--- src/rtl/m_7segdec_scan.sv ---
// m_7segdec_scan: reads a scanned 7-segment bus back into per-digit values.
// Optional SEG7DEC_HEX_EN additionally accepts the A..F glyphs as valid digits.
`default_nettype none
`timescale 1ns/1ps

module m_7segdec_scan #(
  parameter int NDIG   = 4,
  parameter int STABLE = 3
) (
  input  logic                w_clk,
  input  logic                w_rst,
  input  logic [6:0]          w_seg,
  input  logic [NDIG-1:0]     w_sel,
  input  logic                w_clr,
  output logic [4*NDIG-1:0]   r_val,
  output logic [NDIG-1:0]     r_vld,
  output logic                r_upd,
  output logic                r_err
);

  localparam int            CW      = $clog2(STABLE + 1);
  localparam logic [CW-1:0] CNT_MAX = CW'(STABLE);
  localparam logic [CW-1:0] CNT_ONE = CW'(1);

  typedef enum logic [1:0] {S_IDLE = 2'd0, S_TRACK = 2'd1, S_DONE = 2'd2} state_t;

  logic [NDIG+6:0] smp_q, prv_q;
  state_t          state_q, state_d;
  logic [CW-1:0]   cnt_q, cnt_d;
  logic            commit_d;

  logic [NDIG-1:0] smp_sel;
  logic [6:0]      smp_seg;
  logic            onehot, same;
  logic [3:0]      dec_dig;
  logic            dec_ok, dec_blank;

  assign smp_sel = smp_q[NDIG+6:7];
  assign smp_seg = smp_q[6:0];
  assign onehot  = (smp_sel != '0) && ((smp_sel & (smp_sel - NDIG'(1))) == '0);
  assign same    = (smp_q == prv_q);

  always_comb begin
    state_d  = state_q;
    cnt_d    = cnt_q;
    commit_d = 1'b0;
    if (!onehot) begin
      state_d = S_IDLE;
      cnt_d   = '0;
    end else if (state_q == S_TRACK && same) begin
      cnt_d = (cnt_q == CNT_MAX) ? cnt_q : cnt_q + CNT_ONE;
    end else if (state_q == S_DONE && same) begin
      state_d = S_DONE;
    end else begin
      state_d = S_TRACK;
      cnt_d   = CNT_ONE;
    end
    // Reaching the threshold commits on this same edge, including STABLE=1.
    if (onehot && state_d == S_TRACK && cnt_d == CNT_MAX) begin
      commit_d = 1'b1;
      state_d  = S_DONE;
    end
  end

  always_comb begin
    dec_dig   = 4'h0;
    dec_ok    = 1'b1;
    dec_blank = 1'b0;
    case (smp_seg)
      7'b1111110: dec_dig = 4'h0;
      7'b0110000: dec_dig = 4'h1;
      7'b1101101: dec_dig = 4'h2;
      7'b1111001: dec_dig = 4'h3;
      7'b0110011: dec_dig = 4'h4;
      7'b1011011: dec_dig = 4'h5;
      7'b1011111: dec_dig = 4'h6;
      7'b1110000: dec_dig = 4'h7;
      7'b1111111: dec_dig = 4'h8;
      7'b1111011: dec_dig = 4'h9;
`ifdef SEG7DEC_HEX_EN
      7'b1110111: dec_dig = 4'hA;
      7'b0011111: dec_dig = 4'hB;
      7'b1001110: dec_dig = 4'hC;
      7'b0111101: dec_dig = 4'hD;
      7'b1001111: dec_dig = 4'hE;
      7'b1000111: dec_dig = 4'hF;
`endif
      7'b0000000: begin
        dec_ok    = 1'b0;
        dec_blank = 1'b1;
      end
      default:    dec_ok = 1'b0;
    endcase
  end

  always_ff @(posedge w_clk or posedge w_rst) begin
    if (w_rst) begin
      smp_q   <= '0;
      prv_q   <= '0;
      state_q <= S_IDLE;
      cnt_q   <= '0;
      r_val   <= '0;
      r_vld   <= '0;
      r_upd   <= 1'b0;
      r_err   <= 1'b0;
    end else begin
      smp_q   <= {w_sel, w_seg};
      prv_q   <= smp_q;
      state_q <= state_d;
      cnt_q   <= cnt_d;
      r_upd   <= commit_d && (dec_ok || dec_blank);
      // An error commit on the same edge as a clear keeps the flag set.
      if (commit_d && !dec_ok && !dec_blank)
        r_err <= 1'b1;
      else if (w_clr)
        r_err <= 1'b0;
      for (int k = 0; k < NDIG; k++) begin
        if (commit_d && smp_sel[k]) begin
          if (dec_ok) begin
            r_val[4*k +: 4] <= dec_dig;
            r_vld[k]        <= 1'b1;
          end else if (dec_blank) begin
            r_vld[k] <= 1'b0;
          end
        end
      end
    end
  end

endmodule

`default_nettype wire

--- config.mk ---
export PLATFORM = ihp-sg13g2
export DESIGN_NAME = m_7segdec_scan
export DESIGN_NICKNAME = d
export VERILOG_FILES = /design/src/rtl/m_7segdec_scan.sv
export SDC_FILE = /design/constraint.sdc
export NUM_CORES = 1
export LEC_CHECK = 0
export ABC_CLOCK_PERIOD_IN_PS = 2050
export BUFFER_PORTS_ARGS = -buffer_cell sg13g2_buf_4
export CAP_MARGIN = 25
export CORE_UTILIZATION = 55
export CTS_CLUSTER_DIAMETER = 50
export DETAILED_ROUTE_END_ITERATION = 16
export PLACE_DENSITY_LB_ADDON = 0.08
export SYNTH_ARGS = -nofsm -noshare
export SYNTH_HDL_FRONTEND = slang
export SYNTH_SLANG_ARGS = --single-unit
--- constraint.sdc ---
create_clock -name w_clk -period 2.05 [get_ports w_clk]
set_input_delay 0.615 -clock w_clk [delete_from_list [all_inputs] [get_ports w_clk]]
set_output_delay 0.615 -clock w_clk [all_outputs]
set_load 0.05 [all_outputs]
Yosys cells after proc, flatten, opt, wreduce, memory -nomap -nowiden
Cells that the tools add are included.
{ "op_classes": {"addsub": 2, "eq_ne": 16, "mux": 16, "n_bitwise": 1, "reduce_logical": 29} }
{ "op_table": {"columns": ["operator", "count"], "rows": [
  ["== test 7 bit, second input constant", 8],
  ["one-hot mux 4 bit (9 select lines)", 1],
  ["2-to-1 mux 2 bit", 8],
  ["AND reduction 2 bit", 8],
  ["== test 7 x 6 -> 1 bit, second input constant", 2],
  ["logical AND 1 bit", 12],
  ["== test 11 bit", 1],
  ["OR reduction 10 bit", 1],
  ["zero test 7 bit", 1],
  ["2-to-1 mux 1 bit", 7],
  ["== test 2 bit, second input constant", 3],
  ["bitwise AND 4 bit", 1],
  ["== test 2 x 1 -> 1 bit, second input constant", 2],
  ["zero test 4 bit", 1],
  ["nonzero test 2 bit", 2],
  ["nonzero test 4 bit", 1],
  ["subtractor 4 x 1 -> 4 bit, second input constant", 1],
  ["adder 2 x 1 -> 2 bit, second input constant", 1],
  ["zero test 1 bit", 2],
  ["logical OR 1 bit", 1]
]} }
{ "totals": {"regBits": 48, "inputBits": 14, "out_inout_bits": 22} }

Longest topological paths before layout
Gate-level depths: netlist of run 1.
{ "logic_depth": {"word_depth": 12, "depth_mapped": 9, "ltp_nobuf": 6} }

Worst setup path before layout of run 1
Ideal clock, no wire load.
{ "synth_timing": {"path_type": "reg-to-reg", "startpoint": "register smp_q[8]", "endpoint": "register r_val[12]", "setup_time_ps": 123, "arrival_time_ps": 1195, "required_time_ps": 1927, "slack_ps": 732, "path_stages_with_launch": 7, "path_buffers": 1, "synth_period_minus_slack_ps": 1318, "cell_sequence": "dfrbpq_1 xnor2_1 nand4_1 nor4_2 and3_1 buf_8 mux2_1"} }
{ "synth_between": {"elab_chain_cells": 11} }
{ "synth_lines": {"columns": ["element", "line_no", "rtl"], "rows": [
  ["start: declaration", "27", "logic [NDIG+6:0] smp_q, prv_q;"],
  ["start signal: assignment", "107", "smp_q <= {w_sel, w_seg};"],
  ["subtractor 4 x 1 -> 4 bit or == test 11 bit (tied branches)", "40, 41", null],
  ["bitwise AND 4 bit or logical AND 1 bit (tied branches)", "40, 52", null],
  ["zero test 4 bit or 2-to-1 mux 2 bit (tied branches)", "40, 52", null],
  ["logical AND 1 bit or 2-to-1 mux 2 bit (tied branches)", "40, 50", null],
  ["2-to-1 mux 2 bit", "47", "if (!onehot) begin"],
  ["== test 2 x 1 -> 1 bit", "59", "if (onehot && state_d == S_TRACK && cnt_d == CNT_MAX) begin"],
  ["logical AND 1 bit", "59", null],
  ["logical AND 1 bit *", "59", null],
  ["2-to-1 mux 1 bit *", "59", null],
  ["logical AND 1 bit *", "118", "if (commit_d && smp_sel[k]) begin"],
  ["AND reduction 2 bit (no source line) *", null, null],
  ["end signal: indexed assignment", "120", "r_val[4*k +: 4] <= dec_dig;"],
  ["end: declaration", "15", "output logic [4*NDIG-1:0] r_val,"]
]} }
Mark *: on every way between the ends. The rest lies on a longest branch, timed or not.
A chain may end at the register's enable or synchronous reset.

Worst setup path after layout of run 1
{ "layout_timing": {"startpoint": "register smp_q[7]", "endpoint": "register r_val[15]"} }
The elaborated chain is that of the path after synthesis.

==> run metrics, run 1 <==
outcome finished, final reports clean; largest delay contributor family on the critical path simple AND/OR/NAND/NOR gates; worst setup timing slack at the placement stage roughly 0.41 ns; routed wire length per instance 26.2 um; fraction of layout instances using a drive strength above 1 0.218; Metal4 WL about 140 um; final critical-path setup slack 0.402 ns; Metal3 wirelength from detailed routing about 2800 um; area delta synth->final 16.7%; Cell Pwr Density between 300 and 400 nW/um2; Final #Nets 250; number of vias per cell after detailed routing roughly 6.3; leakage power summed over all cells between 150 and 200 nW; largest stage delay on the critical path 0.35 ns; crit path launch type flip-flop; die footprint around 14000 um2; Fmax achieved 607 MHz; drt initial violations between 100 and 150; placer's final routability congestion estimate roughly 0.49; antenna violations before repair 0; post-route design area between 4000 and 5000 um2; fraction of the yosys area taken by sequential cells 0.614; Final Hold Vio Count 0; count of nets left with antenna violations after detail routing 0; total routing resource utilization after global routing 0.0646; post-layout utilization of the core 0.678; dpl hpwl about 4800 um; flip-flop cell with the highest count after synthesis sg13g2_dfrbpq_1; number of cells in the finished layout apart from fillers 234; Max-Slew Margin vs Limit 0.872; Area contributors post-synth sg13g2_dfrbpq_1, sg13g2_mux2_1, sg13g2_xnor2_1; worst hold slack after final layout 0.263 ns; #FFs+latches synth 48; total of warnings raised by yosys 1; Boundary Pins 36; wire length of the first global-routing pass 9990 um; endpoint kind of the worst setup timing path flip-flop; area post-placement 4340 um2; CTS tree done; clock latency on the worst-skew pair between 0.2 and 0.25 ns; Least-Margin Pin Slew 0.322 ns; Clock Skew 0.00489 ns; Setup TNS 0 ns; total routed wire length on the Metal2 layer between 3000 and 4000 um; Min Clock Period, post-route roughly 1.6 ns; maximum clock insertion buffer count 2; Max-cap violations 0; number of unique standard cell types used by synthesis 27; worst hold path class flip-flop to flip-flop; pin count of the biggest net entering global routing 9; clk root buf sg13g2_buf_4; RSZ-0062 raised after global routing false; post-synthesis cell count roughly 180; cell with the largest stage delay on the worst path sg13g2_nor4_2; Overall Power 1.72 mW; number of nets produced by synthesis a little under 200; row cnt 21; CP max FO 7; DRC Markers 0; library cell with the highest instance count after synthesis sg13g2_dfrbpq_1; floorplan die height around 120 um; post-synthesis area per instance between 20 and 25 um2; Final setup violation count 0; Worst IR Drop VDD around 2.8 mV; fraction of the cycle the final worst path needs 0.804; CP bufs+invs 1; area share of the largest cell type after synthesis 0.614; via count roughly 1500; number of detailed-route iterations in the first pass 4; overall routed net length 6130 um; Hold Buf Count CTS 0; number of H-tree levels 3; leftover overflow at the end of global routing 0; Placeable Area between 6000 and 7000 um2; data arrival time at the worst-slack endpoint about 1.8 ns; Resized Gates After CTS 0; Chip Width 118 um; top cells by instance count after synthesis sg13g2_dfrbpq_1, sg13g2_o21ai_1, sg13g2_nand3_1; critical path class flip-flop to flip-flop; total number of clock tree sinks 48; initial core utilization 0.581; clock-pin slew on the worst setup and hold paths 0.05 ns; number of max-fanout violations in the final report 0; final slew viol count 0; vias in the first global route roughly 1500; cts bufs inserted 9; required time reported for the critical path endpoint around 2.2 ns; Cells after DPL between 200 and 250; CP cell instances buf_1 > xnor2_1 > nand4_1 > nor4_2 > and3_1 > mux2_1; number of port buffers 35; Post-CTS Setup Inserts 0; Cell Area, Synth roughly 3800 um2; most area-hungry cell type in the Yosys netlist sg13g2_dfrbpq_1; tapcells inserted 0; Antenna diodes 0
[sequential cells by signal, summed over array words and instances (netlist names)]
name / flops
cnt_q: 2
prv_q: 11
r_err: 1
r_upd: 1
r_val: 16
r_vld: 4
smp_q: 11
state_q: 2
[cell type report]
cell class,instances,area [um2]
Multi-Input combinational cell,121,1340
Sequential cell,48,2350
Timing Repair Buffer,49,610
Inverter,7,38.1
Fill cell,313,2120
Clock buffer,9,131
[per-layer routing]
metal,global-route usage,up-vias,part of all wire
Metal2,0.167,680,0.52
Metal5,0,-,0
Metal3,0.0983,32,0.46
Metal1,-,771,-
Metal4,0.00136,0,0.023
[cell usage in the layout, fill, tap and decap left out, drive strengths merged]
| cell type | netlist | layout |
|---|---|---|
| nand2 | 9 | 9 |
| nor3 | 1 | 1 |
| nor2b | 5 | 5 |
| nand3 | 15 | 15 |
| and3 | 4 | 4 |
| or3 | 2 | 2 |
| nand3b | 3 | 3 |
| xnor2 | 12 | 12 |
| buf | 5 | 58 |
| dfrbpq | 48 | 48 |
| mux2 | 12 | 12 |
| nor2 | 3 | 3 |
| inv | 7 | 7 |
| or2 | 3 | 3 |
| a21oi | 8 | 8 |
| or4 | 2 | 2 |
| nor4 | 1 | 1 |
| and2 | 6 | 6 |
| nand2b | 10 | 10 |
| a21o | 3 | 3 |
| xor2 | 1 | 1 |
| nand4 | 4 | 4 |
| o21ai | 17 | 17 |
[final timing paths]
kind	start	to	slack, ns	cells past startpoint
setup / recovery	smp_q[7]	r_val[15]	0.40	6
hold / removal	smp_q[1]	prv_q[1]	0.26	0
setup reg to reg	smp_q[7]	r_val[15]	0.40	6
hold reg to reg	smp_q[1]	prv_q[1]	0.26	0
max in group asynchronous	w_rst	r_upd	0.87	4
min in group asynchronous	w_rst	smp_q[5]	0.65	2
[report_power, final]
part / internal, mW / total (mW) / switching (mW)
clock: 0.161 / 0.353 / 0.192
combinational: 0.0374 / 0.0759 / 0.0384
sequential: 1.27 / 1.29 / 0.0151
total: 1.47 / 1.72 / 0.245
[cell families (layout without fill, tap and decap cells)]
kind of cell / Yosys count / after routing / synth area share
buf+inv: 12 / 65 / 0.0365
simple gates: 68 / 68 / 0.175
flops: 48 / 48 / 0.614
mux: 12 / 12 / 0.0568
compound gates: 28 / 28 / 0.0691
xor+xnor: 13 / 13 / 0.0492
Power figures use the tool's default switching activity.
==> inputs of run 2 (changes only) <==
--- a/config.mk
+++ b/config.mk
@@ -5,7 +5,7 @@
 export SDC_FILE = /design/constraint.sdc
 export NUM_CORES = 1
 export LEC_CHECK = 0
-export ABC_CLOCK_PERIOD_IN_PS = 2050
+export ABC_CLOCK_PERIOD_IN_PS = 1600
 export BUFFER_PORTS_ARGS = -buffer_cell sg13g2_buf_4
 export CAP_MARGIN = 25
 export CORE_UTILIZATION = 55
==> constraint.sdc (replaced) <==
create_clock -name w_clk -period 1.6 [get_ports w_clk]
set_input_delay 0.48 -clock w_clk [delete_from_list [all_inputs] [get_ports w_clk]]
set_output_delay 0.48 -clock w_clk [all_outputs]
set_load 0.05 [all_outputs]
==> run 2 against run 1 <==
Non-clock buffer count increased by 5; power increased by 28%; die area is the same; hold slack got worse by 0.029 ns; sequential share of layout area down 0.53 points; sequential power up 28%.
==> run metrics, run 2 (same netlist as run 1, synthesis figures left out) <==
Fmax achieved roughly 670 MHz; outcome finished, final reports clean; flip-flop count of the largest register after layout 16; cell internal power dissipation roughly 1.9 mW; Chip Width between 100 and 150 um; drt initial violations 99; number of vias per cell after detailed routing 6.38; count of nets left with antenna violations after detail routing 0; total number of clock tree sinks 48; fraction of layout instances using a drive strength above 1 0.234; destination of the worst register-to-register timing path r_val[15]; clock-pin slew on the worst setup and hold paths 0.04 ns; leakage power summed over all cells approximately 160 nW; leftover overflow at the end of global routing 0; Max-cap violations 0; Top cell by count, worst path sg13g2_a21o_1; sequential fraction of design power 0.748; Gate power share 0.047; CP cell instances buf_1 > nand2_1 > a21oi_1 > a21o_1 > a21o_1 > and3_1 > mux2_1; Final #Nets 255; Placeable Area 6590 um2; Final Hold Vio Count 0; maximum clock insertion buffer count 2; largest stage delay on the critical path around 0.24 ns; number of detailed-route iterations in the first pass 4; largest register by flop count r_val; worst setup slack for register-to-register paths ~0.11 ns; Antenna diodes 0; crit path launch type flip-flop; hold worst-path end prv_q[1]; clk root buf sg13g2_buf_4; CP max FO 8; endpoint kind of the worst setup timing path flip-flop; CP bufs+invs 1; wire length of the first global-routing pass 10200 um; hold depth 0; first element of the critical path smp_q[6]; Worst IR Drop VDD about 7.5 mV; Min Clock Period, post-route 1.49 ns; row cnt 21; highest-count cells in the layout ignoring fill and taps sg13g2_dfrbpq_1, sg13g2_buf_4, sg13g2_o21ai_1, sg13g2_nand3_1, sg13g2_buf_1; tapcells inserted 0; FF-to-FF Start smp_q[6]; Max-Slew Margin vs Limit 0.887; Resized Gates After CTS 0; area delta synth->final 17.9%; worst setup timing slack at the placement stage about 0.066 ns; Least-Margin Pin Slew 0.284 ns; vias in the first global route about 1500; antenna violations before repair 0; depth of the most critical reg-to-reg path 7; Largest regs r_val: 16 flops, prv_q: 11 flops, smp_q: 11 flops; critical path class flip-flop to flip-flop; worst hold path class flip-flop to flip-flop; Clock Skew 0.00462 ns; count of filler cells inserted in the layout roughly 300; total routing resource utilization after global routing 0.0679; leading cell type in the layout, fill and taps excluded sg13g2_dfrbpq_1; cts bufs inserted 9; number of port buffers 35; final slew viol count 0; Switching Power around 0.32 mW; number of H-tree levels 3; largest delay contributor family on the critical path compound AO/OA/AOI/OAI gates; dpl hpwl about 5100 um; initial core utilization 0.581; Final setup violation count 0; CTS tree done; die footprint 14000 um2; Boundary Pins 36; area used by sequential logic in the layout about 2400 um2; clock latency on the worst-skew pair approximately 0.23 ns; Clock power frac 0.205; hold path start smp_q[1]; pin count of the biggest net entering global routing 9; Cell Pwr Density 488 nW/um2; post-layout utilization of the core 0.685; required time reported for the critical path endpoint roughly 1.7 ns; area of the multi-input gates ~1300 um2; overall routed net length 6520 um; total routed wire length on the Metal2 layer 3450 um; data arrival time at the worst-slack endpoint 1.61 ns; fraction of the cycle the final worst path needs 0.931; final critical-path setup slack 0.110 ns; floorplan die height 118 um; Overall Power around 2.2 mW; routed wire length per instance 27.3 um; cell with the largest stage delay on the worst path sg13g2_and3_1; DRC Markers 0; number of max-fanout violations in the final report 0; placer's final routability congestion estimate 0.516; Metal3 wirelength from detailed routing around 2800 um; worst hold slack after final layout 0.234 ns; Metal4 WL approximately 300 um; net switching fraction of the power 0.144; via count 1524
## run 2: changes by cell type in the layout (fill, tap and decap cells not counted), sizes merged
cell	change
buf	+5
## run 2: how the worst max path moves through the flow
stage	endpoint	slack, ns	cells past startpoint
3_5_place_dp	r_val[15]	0.07	6
3_3_place_gp	r_val[13]	0.09	6
4_1_cts	r_val[15]	0.06	6
6_report	r_val[15]	0.11	7
2_1_floorplan	cnt_q[0]	0.07	1
5_1_grt	r_val[12]	-0.008	7
## run 2: cell type report
class | count | area share
clock buffers | 9 | 0.0289
inverters | 7 | 0.00844
multi-input cells | 121 | 0.297
flip-flops and latches | 48 | 0.521
repair buffers | 54 | 0.145
## run 2: routing by layer
metal,vias to the layer above,share of wire,track usage
Metal2,687,0.53,0.183
Metal1,784,-,-
Metal5,-,0,0
Metal3,53,0.43,0.0994
Metal4,0,0.046,0
## run 2: what timing repair did
item                       in CTS  in global routing
setup endpoints to repair       0                 12
setup buffers                   0                  2
hold buffers                    0                  0
## run 2: power by group through the flow
| stage | logic, mW | clock network, mW | registers (mW) |
|---|---|---|---|
| floorplan | 0.0675 | 0 | 1.67 |
| global placement | 0.0985 | 0 | 1.67 |
| detailed placement | 0.102 | 0 | 1.67 |
| CTS | 0.103 | 0.462 | 1.65 |
| global route | 0.112 | 0.506 | 1.65 |
| finish | 0.103 | 0.453 | 1.65 |
## run 2: per-stage QoR
step | setup TNS (ns) | instances | cell area (um2)
after floorplan | 0 | 181 | 3830
after global placement | 0 | 228 | 4370
after detailed placement | 0 | 228 | 4370
after CTS | 0 | 237 | 4500
after global routing | -0.0181 | 239 | 4520
final | 0 | 239 | 4520
==> inputs of run 3 (changes only) <==
--- a/config.mk
+++ b/config.mk
@@ -6,7 +6,7 @@
 export NUM_CORES = 1
 export LEC_CHECK = 0
 export ABC_CLOCK_PERIOD_IN_PS = 1600
-export BUFFER_PORTS_ARGS = -buffer_cell sg13g2_buf_4
+export BUFFER_PORTS_ARGS = -buffer_cell sg13g2_buf_2
 export CAP_MARGIN = 25
 export CORE_UTILIZATION = 55
 export CTS_CLUSTER_DIAMETER = 50
==> run 3 against run 2 <==
Critical endpoint is now r_val[9]; clock skew rose by 0.0015 ns; die area did not move; clock power fell by 2%; sequential share of layout area rose by 2.0 points; sequential power barely moved; first-iteration DRC count fell by 15%; sequential cell count did not move; setup slack improved by 0.044 ns; routed wire length fell by 3.8%; power fell by 0.65%; fmax rose by 3.0%; register-to-register slack improved by 0.04 ns.
==> run metrics, run 3 (same netlist as run 1, synthesis figures left out) <==
Switching Power between 0.3 and 0.4 mW; largest register by flop count r_val; clock-pin slew on the worst setup and hold paths around 0.040 ns; Cells after DPL 232; Placeable Area approximately 6600 um2; drt initial violations between 80 and 90; flip-flop count of the largest register after layout 16; leakage power summed over all cells about 160 nW; post-layout utilization of the core 0.660; area delta synth->final 13.4%; Largest regs r_val: 16 flops, prv_q: 11 flops, smp_q: 11 flops; Min Clock Period, post-route 1.45 ns; Cell Pwr Density 504 nW/um2; Boundary Pins 36; number of H-tree levels 3; required time reported for the critical path endpoint 1.71 ns; Least-Margin Pin Slew 0.266 ns; dpl hpwl around 5000 um; Final #Nets around 260; Max-cap violations 0; Clock power frac 0.202; initial core utilization 0.581; count of nets left with antenna violations after detail routing 0; clock latency on the worst-skew pair around 0.23 ns; Antenna diodes 0; CTS tree done; Fmax achieved approximately 700 MHz; critical path class flip-flop to flip-flop; tapcells inserted 0; Final setup violation count 0; floorplan die height around 120 um; maximum clock insertion buffer count 2; DRC Markers 0; RSZ-0062 raised after global routing false; worst hold path class flip-flop to flip-flop; overall routed net length 6270 um; highest-count cells in the layout ignoring fill and taps sg13g2_dfrbpq_1, sg13g2_buf_2, sg13g2_buf_1, sg13g2_o21ai_1, sg13g2_nand3_1; Worst IR Drop VDD ~3.5 mV; net switching fraction of the power 0.141; number of vias per cell after detailed routing 6.18; routed wire length per instance roughly 26 um; total routing resource utilization after global routing 0.0679; leading cell type in the layout, fill and taps excluded sg13g2_dfrbpq_1; Final Hold Vio Count 0; clk root buf sg13g2_buf_4; sequential fraction of design power 0.752; wire length of the first global-routing pass about 10000 um; number of detailed-route iterations in the first pass 4; endpoint kind of the worst setup timing path flip-flop; antenna violations before repair 0; Gate power share 0.045; number of port buffers 35; Setup TNS 0 ns; final slew viol count 0; placer's final routability congestion estimate 0.497; CP max FO 8; via count approximately 1500; row cnt 21; vias in the first global route between 1500 and 2000; Clock Skew slightly above 0.006 ns; cts bufs inserted 9; cell internal power dissipation roughly 1.9 mW; leftover overflow at the end of global routing 0; data arrival time at the worst-slack endpoint roughly 1.6 ns; number of max-fanout violations in the final report 0; Chip Width between 100 and 150 um; outcome finished, final reports clean; crit path launch type flip-flop; fraction of the cycle the final worst path needs 0.904; number of cells in the finished layout apart from fillers between 200 and 250; fraction of layout instances using a drive strength above 1 0.218; pin count of the biggest net entering global routing 9; total number of clock tree sinks 48; Max-Slew Margin vs Limit 0.894; worst hold slack after final layout 0.244 ns; die footprint ~14000 um2
-- run 3: cell count changes in the layout (fill, tap and decap cells not counted), sizes merged --
cell	delta
buf	+4
-- run 3: worst max-delay path, cell delays in order (launching register included) --
cell and delay, ns:
sg13g2_dfrbpq_1 0.25, sg13g2_buf_1 0.15, sg13g2_nor2b_1 0.18, sg13g2_nand2b_1 0.11, sg13g2_a21oi_1 0.10, sg13g2_a21o_2 0.17, sg13g2_and3_2 0.20, sg13g2_mux2_1 0.18
-- run 3: power by group through the flow --
stage	clock network, mW	registers (mW)	logic, mW
after floorplan	0	1.67	0.0675
after global placement	0	1.67	0.0940
after detailed placement	0	1.67	0.0975
after CTS	0.456	1.65	0.0979
after global routing	0.502	1.65	0.111
final	0.443	1.65	0.0989
-- run 3: worst paths after layout --
kind,startpoint,endpoint,slack [ns],cells past startpoint
setup / recovery,smp_q[5],r_val[9],0.15,7
hold / removal,smp_q[1],prv_q[1],0.24,0
setup reg to reg,smp_q[5],r_val[9],0.15,7
hold reg to reg,smp_q[1],prv_q[1],0.24,0
max in group asynchronous,w_rst,r_val[6],0.59,4
min in group asynchronous,w_rst,prv_q[9],0.58,2
-- run 3: layout make-up --
cell class | count | area, um2
repair buffers | 58 | 484
clock buffers | 9 | 131
multi-input cells | 121 | 1340
fillers | 314 | 2240
flip-flops and latches | 48 | 2350
inverters | 7 | 38.1
-- run 3: routing by layer --
metal,routed length [um],vias to the layer above,GRT usage
Metal1,-,787,-
Metal2,3260,686,0.175
Metal3,2840,28,0.104
Metal4,162,0,0.00136
Metal5,0,-,0
-- run 3: stage by stage --
stage | setup slack, ns | cell area [um2] | total power, mW
2_1_floorplan | 0.0732 | 3830 | 1.73
3_3_place_gp | 0.127 | 4200 | 1.76
3_5_place_dp | 0.0787 | 4200 | 1.76
4_1_cts | 0.0638 | 4330 | 2.20
5_1_grt | 0.00376 | 4350 | 2.26
6_report | 0.154 | 4350 | 2.19
-- run 3: repair_timing --
item	in CTS	in global routing
setup endpoints to repair	0	12
endpoints found under the hold margin	0	0
hold buffers	0	0
gates resized for setup	0	2
setup buffers	0	2
